`src/rtl/cpu_module_if.sv`:
```
// Instruction-fetch stage: owns the PC, talks to instruction memory over a
// one-outstanding req/ready handshake, and drives the IF/ID register.
// A one-entry holding buffer absorbs a response that lands during an ID stall.
// Taken branch / J / JR redirect the fetch and squash the wrong-path slot.
module cpu_module_if #(
    parameter logic [31:0] RESET_PC = 32'h0000_0000
) (
    input  logic        clk,
    input  logic        rst,
    input  logic        PC_IFWrite,
    input  logic        Branch_taken,
    input  logic        J_Valid,
    input  logic        JR_Valid,
    input  logic [31:0] BranchAddr_id,
    input  logic [31:0] JAddr,
    input  logic [31:0] JRAddr,
    output logic        imem_req,
    output logic [31:0] imem_addr,
    input  logic        imem_ready,
    input  logic [31:0] imem_rdata,
    output logic [31:0] Instruction_id,
    output logic [31:0] NextPC_id,
    output logic        Valid_id
);

    // Fetch state
    logic [31:0] r_pc;
    logic        r_outstanding;
    logic [31:0] r_out_pc4;
    logic        r_discard;

    // Holding buffer for a response captured while ID is stalled
    logic        r_hold_valid;
    logic [31:0] r_hold_instr;
    logic [31:0] r_hold_pc4;

    // IF/ID register
    logic [31:0] r_instr_id;
    logic [31:0] r_pc4_id;
    logic        r_valid_id;

    logic        w_redirect;
    logic [31:0] w_target;
    logic        w_resp;
    logic        w_good;
    logic [31:0] w_fetch;
    logic [31:0] w_addr_pc4;

    // Redirect target selection: JR wins over J, J wins over branch
    always_comb begin
        w_target = BranchAddr_id;
        if (JR_Valid)
            w_target = JRAddr;
        else if (J_Valid)
            w_target = JAddr;
    end

    // A stall from ID masks redirects; ready without a request in flight is noise
    assign w_redirect = PC_IFWrite & (Branch_taken | J_Valid | JR_Valid);
    assign w_resp     = imem_ready & r_outstanding;
    assign w_good     = w_resp & ~r_discard;

    assign w_fetch    = w_redirect ? w_target : r_pc;
    assign imem_addr  = w_fetch & 32'hFFFF_FFFC;
    assign w_addr_pc4 = imem_addr + 32'd4;

    // Re-request in the same cycle as a response keeps zero-wait memory at
    // one instruction per cycle. No request while the buffer is full or while
    // a good response is being parked in it, so the buffer never overflows.
    assign imem_req = ~rst & (~r_outstanding | w_resp) & ~r_hold_valid
                    & ~(w_good & ~PC_IFWrite);

    // PC, in-flight tracking and stale-response flag
    always_ff @(posedge clk) begin
        if (rst) begin
            r_pc          <= RESET_PC;
            r_outstanding <= 1'b0;
            r_out_pc4     <= 32'd0;
            r_discard     <= 1'b0;
        end else begin
            if (imem_req) begin
                r_outstanding <= 1'b1;
                r_out_pc4     <= w_addr_pc4;
                r_pc          <= w_addr_pc4;
            end else begin
                if (w_resp)
                    r_outstanding <= 1'b0;
                // Target is remembered and fetched once the stale reply drains
                if (w_redirect)
                    r_pc <= w_target;
            end
            if (w_redirect & r_outstanding & ~w_resp)
                r_discard <= 1'b1;
            else if (w_resp)
                r_discard <= 1'b0;
        end
    end

    // Holding buffer: fill on a good response during stall, drain on release,
    // flush on redirect
    always_ff @(posedge clk) begin
        if (rst) begin
            r_hold_valid <= 1'b0;
            r_hold_instr <= 32'd0;
            r_hold_pc4   <= 32'd0;
        end else if (PC_IFWrite) begin
            if (w_redirect || r_hold_valid)
                r_hold_valid <= 1'b0;
        end else if (w_good) begin
            r_hold_valid <= 1'b1;
            r_hold_instr <= imem_rdata;
            r_hold_pc4   <= r_out_pc4;
        end
    end

    // IF/ID register: bubble on redirect, then buffer, then fresh response
    always_ff @(posedge clk) begin
        if (rst) begin
            r_instr_id <= 32'd0;
            r_pc4_id   <= 32'd0;
            r_valid_id <= 1'b0;
        end else if (PC_IFWrite) begin
            if (w_redirect) begin
                r_instr_id <= 32'd0;
                r_valid_id <= 1'b0;
            end else if (r_hold_valid) begin
                r_instr_id <= r_hold_instr;
                r_pc4_id   <= r_hold_pc4;
                r_valid_id <= 1'b1;
            end else if (w_good) begin
                r_instr_id <= imem_rdata;
                r_pc4_id   <= r_out_pc4;
                r_valid_id <= 1'b1;
            end else begin
                r_instr_id <= 32'd0;
                r_valid_id <= 1'b0;
            end
        end
    end

    assign Instruction_id = r_instr_id;
    assign NextPC_id      = r_pc4_id;
    assign Valid_id       = r_valid_id;

endmodule

```
`config.mk`:
```
export PLATFORM = asap7
export DESIGN_NAME = cpu_module_if
export DESIGN_NICKNAME = d
export VERILOG_FILES = /design/src/rtl/cpu_module_if.sv
export SDC_FILE = /design/constraint.sdc
export NUM_CORES = 1
export LEC_CHECK = 0
export BUFFER_PORTS_ARGS = -buffer_cell BUFx2_ASAP7_75t_R
export CELL_PAD_IN_SITES_DETAIL_PLACEMENT = 0
export CELL_PAD_IN_SITES_GLOBAL_PLACEMENT = 2
export CORE_ASPECT_RATIO = 2
export CORE_UTILIZATION = 32
export CORNER = TC
export CTS_CLUSTER_DIAMETER = 5
export DETAILED_ROUTE_END_ITERATION = 7
export GPL_TIMING_DRIVEN = 0
export PLACE_DENSITY_LB_ADDON = 0.25
export SLEW_MARGIN = 20
export SYNTH_ARGS = -nofsm -noshare
export SYNTH_HDL_FRONTEND = slang
export SYNTH_SLANG_ARGS = --single-unit
```
`constraint.sdc`:
```
# times in ps, capacitances in fF
create_clock -name clk -period 350 [get_ports clk]
set_clock_uncertainty 15 [all_clocks]
set_input_delay 52.5 -clock clk [delete_from_list [all_inputs] [get_ports clk]]
set_output_delay 52.5 -clock clk [all_outputs]
set_load 0.5 [all_outputs]
```
==> results of run 1 <==
==> placed cells by master (no fill, tap or decap), types with 32 or more instances in the layout <==
cell        n
OAI22x1    32
AND2x2     39
OA21x2     41
BUFx3      47
BUFx2     322
INVx1     138
NAND2x1   154
NOR2x1     61
DFFHQNx1  188
OA211x2   132
AO21x1     61
==> cell usage after synthesis (16+ instances only) <==
| master | number | share of area, % |
|---|---|---|
| OA21x2 | 41 | 2.8 |
| OAI21x1 | 23 | 1.8 |
| OR3x1 | 28 | 1.6 |
| OAI22x1 | 32 | 3.1 |
| DFFHQNx1 | 188 | 37 |
| NAND2x1 | 157 | 9.2 |
| OA211x2 | 132 | 10 |
| BUFx2 | 88 | 4.3 |
| AND3x1 | 22 | 1.3 |
| INVx1 | 143 | 4.2 |
| AND2x2 | 41 | 2.4 |
| NOR2x1 | 61 | 3.6 |
| XNOR2x2 | 16 | 1.7 |
| AND4x1 | 18 | 1.2 |
| AO21x1 | 66 | 3.9 |
==> state kept, by name, summed over array words and instances (netlist names) <==
register / cells
Instruction_id: 32
r_hold_instr: 32
NextPC_id: 30
r_hold_pc4: 30
r_out_pc4: 30
r_pc: 30
Valid_id: 1
r_discard: 1
r_hold_valid: 1
r_outstanding: 1
==> kinds of logic (layout without fill, tap and decap cells) <==
group | count (synthesis) | in the layout | share of synthesized area [%]
compound gates | 361 | 361 | 29.5
xor+xnor | 17 | 17 | 1.82
buf+inv | 252 | 576 | 9.95
flops | 188 | 188 | 36.6
other cells | 1 | 4 | 0.0292
simple gates | 362 | 362 | 22.1
==> layout make-up <==
class                      count  area [um2]  area share, %
multi-input combinational    740        81.5           42.7
sequential                   188        54.8           28.7
timing repair buffer         295        22.5           11.8
buffer                        98        9.58           5.02
inverter                     151        6.82           3.58
tap                          226        6.59           3.45
clock buffer                  18        5.38           2.82
clock inverter                14        3.41           1.79
tie                            4       0.175         0.0917
==> metrics by stage <==
stage	worst slack [ps]	total power [mW]	hold WS (ps)	setup TNS, ps
4_1_cts	-6.35	1.77	0.130	-11.9
3_3_place_gp	-97.2	1.08	36.7	-7474
6_report	1.44	1.77	1.44	0
3_5_place_dp	-98.5	1.09	37.1	-7710
2_1_floorplan	-33.0	0.994	35.5	-922
5_1_grt	-3.53	1.81	0.418	-8.93
==> what timing repair did <==
| action | CTS | global route |
|---|---|---|
| hold buffers | 32 | 0 |
| endpoints found under the hold margin | 64 | 0 |
| setup buffers | 28 | 13 |
| gates resized for setup | 40 | 18 |
| pin swaps | 17 | 17 |
| cloned | 0 | 1 |
| setup endpoints to repair | 58 | 42 |
==> worst max-delay path, delay by kind of cell <==
kind                   cells  cell delay, ps
AND/OR/NAND/NOR            3             121
AO/OA/AOI/OAI              4             122
buffers and inverters      4              94
==> where the power goes <==
| part | internal, mW | total, mW | switching (mW) |
|---|---|---|---|
| combinational | 0.191 | 0.378 | 0.187 |
| clock | 0.357 | 0.670 | 0.313 |
| sequential | 0.695 | 0.719 | 0.0238 |
==> metal layers <==
| layer | vias up | share of wire (%) |
|---|---|---|
| M1 | 4638 | - |
| M2 | 6524 | 41 |
| M3 | 566 | 50 |
| M4 | 94 | 7.0 |
| M5 | 0 | 2.4 |
| M6 | 0 | 0 |
| M7 | - | 0 |
==> worst max-delay path by stage <==
stage                                     startpoint                         end  slack, ps  depth (start not counted)
after floorplan                         Branch_taken         r_pc[30]$_SDFF_PP0_        -33                         11
after global placement                       J_Valid         r_pc[21]$_SDFF_PP0_        -97                         11
after detailed placement                     J_Valid  r_out_pc4[27]$_SDFFE_PP0P_        -99                         11
after CTS                 r_outstanding$_SDFFE_PP0P_                    imem_req         -6                          7
after global routing      r_outstanding$_SDFFE_PP0P_                    imem_req         -4                          6
final                                       JR_Valid         r_pc[30]$_SDFF_PP0_          1                         11
==> key figures, run 1 <==
Status
  • Status: finished clean

Route
  • WL M4: 300 um
  • TritonRoute pass-1 iters: 4
  • WL per Instance: 2.46 um
  • Antenna Nets Post-Route: 0
  • Total wire length: between 4000 and 5000 um
  • # DRC: 0
  • DRT iter0 DRCs: between 150 and 200
  • M3 WL: between 2000 and 2500 um
  • Via density: roughly 7
  • DRT M2 WL: 1740 um
  • Vias: 11,800

Run
  • Max_cap viols: 0

Power
  • Power Dens Cells: 9260 mW/mm2
  • P_leak: between 150 and 200 nW
  • Worst VDD drop: 5.09 mV

Floorplanning
  • Core area: about 460 um2
  • Chip width: ~17 um
  • Initial core utilization: 32.2%
  • Chip height: between 30 and 40 um
  • Row cnt: between 100 and 150
  • Die ar.: roughly 560 um2
  • IO Pins: approximately 230

Setup path
  • Arrival time at the worst endpoint: a little under 400 ps
  • Crit Path Class: in -> reg
  • R2R cell count: 9
  • Worst R2R Start: r_outstanding$_SDFFE_PP0P_
  • Crit-path slowest cell: AND5x2
  • Reg2reg setup slack: approximately 5.7 ps
  • Worst Setup Start Kind: input port
  • Cell mode on critical path: AND4x1
  • RR Endpoint: r_pc[12]$_SDFF_PP0_
  • Critical Path, Cell by Cell: BUFx2 > INVx2 > BUFx6f > BUFx4f > OA211x2 > AO21x1 > OAI21x1 > AND5x2 > AND4x1 > AND4x1 > AO221x2
  • Slowest Stage Delay on Critical Path: a little under 50 ps
  • Critical Path Fanout Max: 10
  • CP required: just under 400 ps
  • Setup crit end kind: flip-flop

Synthesis
  • #FFs+latches synth: roughly 190
  • Cell area after synthesis: approximately 150 um2
  • Sequential share of the synthesized area: 36.6%
  • Synth async-reset ratio: 0%
  • Synth Flop Type: DFFHQNx1
  • Ys Warns: 1
  • Mapped Avg Cell Area: about 0.13 um2
  • Unique cell type count in the Yosys netlist: 45
  • Post-Synthesis Cells: approximately 1,200

Cells and area
  • Diode count: 0
  • Share of cells above drive strength 1: about half
  • Non-filler instance count after layout: about 1,700
  • Layout area overhead: 27.3%
  • FILL cells: roughly 2,400
  • Cell area after layout: about 190 um2
  • Nets: approximately 1,600
  • Final Core Density: approximately 41%

Worst hold path
  • Hold path depth: 3
  • Hold-critical path endpoint: r_discard$_SDFFE_PP0P_
  • Worst Hold Class: in -> reg
  • Hold_sp: imem_ready

Placement
  • Dpl hpwl: ~3300 um
  • IO Port Bufs: approximately 220
  • Placed cells: 1,631
  • Post-DP Area: 174 um2
  • RePlAce Congestion: around 0.56

Global routing
  • First-pass GRT wire length: about 6300 um
  • Grt ovf: 0
  • M4 global-route usage: 2.93%
  • Number of global-route vias before repair: approximately 11,000
  • Largest net degree at the start of global routing: 20
  • GR Util M3: a little under a fifth
  • Gr usage total: 8.96%
  • Grt peak-use layer: M2
  • M2 Use GR: a little over 20%

Timing
  • Fin crit share: 99.6%
  • Slew @ Worst Pin: 73.9 ps
  • Final Hold Fails: 0
  • RSZ-0062 raised after global routing: true
  • Max Freq: about 2900 MHz
  • Pins Over Slew Limit: 0
  • # setup viols final: 0
  • Worst slew margin: 76.9%
  • Final Critical Period: 349 ps

Clock tree
  • H-tree depth: 4
  • Worst-Skew Late Latency: slightly above 80 ps
  • TritonCTS Sinks: roughly 190
  • Longest Clk Path Bufs: 2
  • Clk slew on worst S/H paths: between 15 and 20 ps
  • Clk root buf: BUFx8
  • CTS tree: built
  • CTS buffer count: 17
No activity file was read; power rests on OpenSTA's default activity.
==> run 2: changes to the inputs <==
==> constraint.sdc (replaced) <==
# times in ps, capacitances in fF
create_clock -name clk -period 350 [get_ports clk]
set_clock_uncertainty 15 [all_clocks]
set_input_delay 70 -clock clk [delete_from_list [all_inputs] [get_ports clk]]
set_output_delay 70 -clock clk [all_outputs]
set_load 0.5 [all_outputs]
==> run 2 against run 1 <==
Effect of this change: the run now ends with negative setup slack unresolved; critical path type unchanged; clock power hardly changed; power increased by 1.3%; fmax is 4.3% lower; final area grew 1.9%; die area did not move; non-clock buffer count up 24; highest routed layer is now M6; core utilization increased by 0.79 points; via count shrank 0.45%; setup slack lost 16 ps; critical path depth is 2 higher; first-iteration DRC count rose by 17%; clock-buffer cell count up 3.
==> key figures, run 2 (synthesis results as in run 1) <==
Placement
  • Dpl hpwl: approximately 3300 um
  • IO Port Bufs: about 220
  • RePlAce Congestion: around 0.56

Setup path
  • Arrival time at the worst endpoint: slightly above 400 ps
  • R2R cell count: 9
  • Worst Setup Start Kind: input port
  • Crit Path Class: in -> reg
  • CP required: about 400 ps
  • Worst R2R Start: r_outstanding$_SDFFE_PP0P_
  • Setup crit end kind: flip-flop
  • Critical Path Fanout Max: 8
  • Reg2reg setup slack: 2 ps
  • RR Endpoint: r_pc[12]$_SDFF_PP0_

Clock tree
  • H-tree depth: 4
  • CTS buffer count: 17
  • Worst-Skew Late Latency: approximately 85 ps
  • TritonCTS Sinks: 188
  • Clk root buf: BUFx8
  • Longest Clk Path Bufs: 2
  • Clk slew on worst S/H paths: around 15 ps
  • CTS tree: built

Power
  • P_leak: 180 nW
  • Worst VDD drop: between 4 and 5 mV
  • Power Dens Cells: just over 9000 mW/mm2
  • Power consumption: 1.79 mW

Route
  • WL M4: 330 um
  • Via density: about 6.7
  • M3 WL: roughly 2100 um
  • WL per Instance: approximately 2.5 um
  • Antenna Nets Post-Route: 0
  • TritonRoute pass-1 iters: 4
  • Highest routed layer: M6
  • Total wire length: about 4300 um
  • DRT M2 WL: about 1800 um
  • Vias: around 12,000
  • DRT iter0 DRCs: 195
  • # DRC: 0

Timing
  • Max Freq: between 2000 and 3000 MHz
  • Slew @ Worst Pin: 76.1 ps
  • Setup TNS Final: -191 ps
  • Fin crit share: 104%
  • Final Hold Fails: 0
  • # setup viols final: 30
  • Pins Over Slew Limit: 0
  • Worst setup margin: -14.4 ps
  • Final Critical Period: approximately 360 ps
  • RSZ-0062 raised after global routing: true
  • Worst slew margin: 76.2%

Run
  • Max_cap viols: 0

Global routing
  • Number of global-route vias before repair: roughly 11,000
  • Gr usage total: about 9.2%
  • Largest net degree at the start of global routing: 18
  • First-pass GRT wire length: between 6000 and 7000 um
  • Grt ovf: 0

Cells and area
  • Diode count: 0
  • Layout area overhead: 29.8%
  • Most frequent cells in the layout: 278 x BUFx2, 188 x DFFHQNx1, 151 x NAND2x1
  • Share of cells above drive strength 1: between 50% and 60%
  • Nets: around 1,700
  • Commonest non-fill, non-tap cell in the layout: BUFx2

Floorplanning
  • Chip height: around 33 um
  • Row cnt: roughly 110
  • Die ar.: about 560 um2
  • Chip width: roughly 17 um
  • Core area: 465 um2
  • Initial core utilization: between 30 and 40%
  • IO Pins: about 230

Worst hold path
  • Worst Hold Class: in -> reg
  • Hold path depth: 2
  • Hold_sp: imem_rdata[18]
  • Hold-critical path endpoint: r_hold_instr[18]$_SDFFE_PP0P_

Status
  • Status: complete, but fails checks
  • Violated checks: negative setup slack
==> run 2: report_power, final <==
part | internal (mW) | total, mW | switching (mW)
combinational | 0.209 | 0.402 | 0.193
clock | 0.378 | 0.668 | 0.291
sequential | 0.696 | 0.720 | 0.0236
total | 1.28 | 1.79 | 0.507
==> run 2: final cells by class <==
cell class | instances | area (um2)
plain buffers | 94 | 9.48
tie cells | 4 | 0.175
flip-flops and latches | 188 | 54.8
well taps | 226 | 6.59
inverters | 151 | 7.00
repair buffers | 323 | 26.9
clock buffers | 21 | 5.95
clock inverters | 11 | 1.60
fillers | 2411 | 270
multi-input cells | 741 | 81.9
==> run 2: stage by stage <==
| step | worst slack, ps | std cells | util (%) | instance area [um2] | hold slack, ps |
|---|---|---|---|---|---|
| 2_1_floorplan | -50.5 | 1184 | - | 152 | 35.5 |
| 3_3_place_gp | -116 | 1631 | 37.5 | 174 | 36.7 |
| 3_5_place_dp | -117 | 1631 | 37.5 | 174 | 36.9 |
| 4_1_cts | -18.5 | 1740 | 41.3 | 192 | 0.00630 |
| 5_1_grt | -17.0 | 1759 | 41.9 | 194 | 0.0771 |
| 6_report | -14.4 | 1759 | 41.9 | 194 | 4.25 |
==> run 2: critical path, stage by stage <==
cell,delay (ps)
BUFx12f,14
OR3x2,46
NAND2x2,23
BUFx3,24
AOI22x1,17
INVx2,17
AND2x4,22
AND4x1,34
BUFx6f,23
AND3x4,36
BUFx6f,20
AND4x1,33
AO221x2,25
==> run 2: how the worst max path moves through the flow <==
stage	slack (ps)	to	cells after the start	startpoint
floorplan	-51	r_pc[30]$_SDFF_PP0_	11	Branch_taken
global placement	-116	r_pc[21]$_SDFF_PP0_	11	J_Valid
detailed placement	-117	r_pc[21]$_SDFF_PP0_	11	J_Valid
CTS	-19	imem_req	8	r_discard$_SDFFE_PP0P_
global route	-17	r_pc[31]$_SDFF_PP0_	13	JR_Valid
finish	-14	r_pc[31]$_SDFF_PP0_	13	JR_Valid
==> run 2: per-layer routing <==
metal | global-route usage (%) | up-vias
M1 | - | 4689
M2 | 20.6 | 6435
M3 | 18.7 | 541
M4 | 3.15 | 100
M5 | 2.36 | 4
M6 | 0 | 0
M7 | 0 | -
==> run 2: repair_timing <==
item	4_1_cts	5_1_grt
endpoints found under the hold margin	6	1
pin swaps	39	30
gates cloned	5	1
setup buffers	67	23
resized for setup	88	30
hold buffers	6	1
setup endpoints to repair	71	65
==> run 3: changes to the inputs <==
Settings changed: ABC_AREA from default to 1, CORE_UTILIZATION 32 to 33, SLEW_MARGIN 20 to 0.
==> run 3 against run 2 <==
Effect of this change: the run still ends with negative setup slack unresolved; power grew 1.7%; sequential power shrank 2%; synthesized cell count grew 13%; area after synthesis grew 8.3%; global-route usage shrank 0.55 points; cell count grew 5.7%; critical path depth shrank 6; register-to-register slack gained 12 ps; highest routed layer is now M5.
==> key figures, run 3 <==
Worst hold path
  • Hold path depth: 2
  • Worst Hold Class: in -> reg
  • Hold_sp: imem_rdata[28]
  • Hold-critical path endpoint: r_hold_instr[28]$_SDFFE_PP0P_

Setup path
  • RR Endpoint: r_out_pc4[20]$_SDFFE_PP0P_
  • Crit Path Class: reg -> out
  • R2R cell count: 11
  • Arrival time at the worst endpoint: 266 ps
  • CP delay by family, top: simple AND/OR/NAND/NOR gates
  • Critical Path Fanout Max: 3
  • Buf+Inv Stages, Crit Path: 3
  • Worst Setup Start Kind: flip-flop
  • Slowest Stage Delay on Critical Path: roughly 57 ps
  • Crit-path slowest cell: DFFHQNx1
  • CP required: between 200 and 300 ps
  • Worst R2R Start: r_outstanding$_SDFFE_PP0P_
  • Setup crit end kind: output port
  • Reg2reg setup slack: roughly 13 ps
  • Critical Path, Cell by Cell: INVx1 > NAND2x1 > NOR2x2 > AND2x4 > NOR2x2 > BUFx6f > BUFx6f

Timing
  • Slew @ Worst Pin: between 80 and 90 ps
  • Final Hold Fails: 0
  • Worst slew margin: 72.5%
  • # setup viols final: 1
  • Max Freq: 2850 MHz
  • Fin crit share: 100%
  • Pins Over Slew Limit: 0
  • RSZ-0062 raised after global routing: true
  • Final Critical Period: between 300 and 400 ps
  • Setup TNS Final: -1.09 ps
  • Worst setup margin: -1.09 ps

Synthesis
  • Unique cell type count in the Yosys netlist: 32
  • Cell area after synthesis: roughly 160 um2
  • Ys Warns: 1
  • Synth async-reset ratio: 0%
  • Synth Flop Type: DFFHQNx1
  • Top cells by area, synth: DFFHQNx1 34%, NAND2x1 12%, AOI21x1 9.5%
  • Cell taking the most area after synthesis: DFFHQNx1
  • Post-Synthesis Cells: ~1,300
  • Sequential share of the synthesized area: 33.8%
  • Mapped Avg Cell Area: between 0.1 and 0.15 um2
  • Most frequent cell after synthesis: NAND2x1
  • Most common library cells after synthesis: 227 x NAND2x1, 188 x DFFHQNx1, 142 x INVx1
  • Share of the synthesized area in the top cell type: between 30% and 40%
  • #FFs+latches synth: 188

Cells and area
  • Layout area overhead: 22.2%
  • Cell area after layout: 198 um2
  • Most frequent cells in the layout: 290 x BUFx2, 223 x NAND2x1, 188 x DFFHQNx1
  • Commonest non-fill, non-tap cell in the layout: BUFx2
  • Diode count: 0
  • Non-filler instance count after layout: roughly 1,900
  • Nets: between 1,500 and 2,000
  • Share of cells above drive strength 1: between 30% and 40%
  • Multi-input logic area: around 94 um2
  • Storage element area: 54.8 um2
  • FILL cells: between 2,000 and 3,000

Power
  • P_leak: about 180 nW
  • Power Dens Cells: 9180 mW/mm2
  • Power consumption: between 1.5 and 2 mW
  • Worst VDD drop: 6.04 mV

Floorplanning
  • Die ar.: roughly 590 um2
  • Chip width: 17.7 um
  • Chip height: ~33 um
  • Initial core utilization: around a third
  • Core area: 485 um2
  • Row cnt: roughly 120
  • IO Pins: 233

Clock tree
  • TritonCTS Sinks: 188
  • H-tree depth: 4
  • CTS tree: built
  • Clk slew on worst S/H paths: 14 ps
  • Longest Clk Path Bufs: 2
  • Clk root buf: BUFx8
  • Worst-Skew Late Latency: between 80 and 90 ps
  • CTS buffer count: 17

Route
  • Via density: about 6.2
  • # DRC: 0
  • Antenna Nets Post-Route: 0
  • DRT iter0 DRCs: roughly 130
  • WL per Instance: around 2.2 um
  • Vias: around 12,000
  • TritonRoute pass-1 iters: 3
  • Total wire length: about 4200 um

Placement
  • IO Port Bufs: 220
  • Post-DP Area: approximately 190 um2
  • DP Worst Slack: -97.2 ps
  • RePlAce Congestion: between 0.5 and 0.6
  • Dpl hpwl: around 3600 um
  • Placed cells: between 1,500 and 2,000

Status
  • Violated checks: negative setup slack
  • Status: complete, but fails checks

Global routing
  • Gr usage total: 8.65%
  • First-pass GRT wire length: 6340 um
  • Grt ovf: 0
  • Largest net degree at the start of global routing: 20
  • Number of global-route vias before repair: about 11,000

Run
  • Max_cap viols: 0
## run 3: cell types whose count changed after synthesis, sizes merged, moves of 13 or more
cell | previous run | this run
AO21 | 66 | 107
AO221 | 13 | 0
NAND2 | 158 | 267
OAI21 | 23 | 42
OAI22 | 32 | 0
AND4 | 18 | 3
AO32 | 4 | 33
OR2 | 13 | 0
AOI21 | 12 | 132
NOR2 | 61 | 90
OA211 | 132 | 48
## run 3: worst max path at each step
stage / startpoint / endpoint / slack (ps) / cells past startpoint
final: r_outstanding$_SDFFE_PP0P_ / imem_req / -1 / 7
after global placement: PC_IFWrite / r_pc[27]$_SDFF_PP0_ / -97 / 14
after floorplan: J_Valid / r_out_pc4[17]$_SDFFE_PP0P_ / -24 / 12
after detailed placement: PC_IFWrite / r_out_pc4[28]$_SDFFE_PP0P_ / -97 / 14
after global routing: r_outstanding$_SDFFE_PP0P_ / imem_req / -12 / 7
after CTS: r_outstanding$_SDFFE_PP0P_ / imem_req / -11 / 7
## run 3: cell type report
type | instances | area share, %
Multi-Input combinational cell | 905 | 47.2
Sequential cell | 188 | 27.6
Timing Repair Buffer | 262 | 10.1
Buffer | 95 | 4.21
Clock buffer | 29 | 3.99
Tap cell | 230 | 3.38
Inverter | 143 | 3.21
Clock inverter | 3 | 0.140
Tie cell | 4 | 0.0882
## run 3: kinds of logic after synthesis
logic type             share of synthesized area (%)
AO/OA/AOI/OAI                                   28.6
flip-flops                                      33.8
buffers and inverters                           8.87
XOR/XNOR                                        1.14
AND/OR/NAND/NOR                                 27.6
other                                         0.0270
## run 3: layer usage
layer  share of wire [%]  track usage (%)  wire length [um]
M5                   2.2             1.83                91
M2                    33             15.4              1390
M6                     0                0                 0
M4                   6.6             3.11               274
M3                    58             21.0              2420
M7                     0                0                 0
## run 3: worst reg2reg max path, stage delays in order, from the launching register on
cell and delay [ps]:
DFFHQNx1 57, INVx1 16, NAND2x1 23, NOR2x2 16, AND2x4 23, NOR2x2 13, BUFx3 31, INVx1 18
BUFx2 38, BUFx3 42, NAND2x1 21, AOI21x1 12
## run 3: metrics by stage
step                      util [%]  hold slack, ps
after floorplan                  -            37.3
after global placement        38.3            38.4
after detailed placement      38.3            38.9
after CTS                     40.4           0.543
after global routing          40.9            2.52
final                         40.9            7.86
## run 3: repair_timing
action / CTS / global route
setup endpoints to repair: 144 / 91
setup buffers: 18 / 24
pin swaps: 13 / 13
hold endpoints to repair: 0 / 0
resized for setup: 17 / 14
hold buffers: 0 / 0
## run 3: power breakdown
part           switching (mW)  internal [mW]  leakage [nW]
registers              0.0167          0.689          41.6
logic                   0.210          0.160           124
clock network           0.264          0.480          12.7
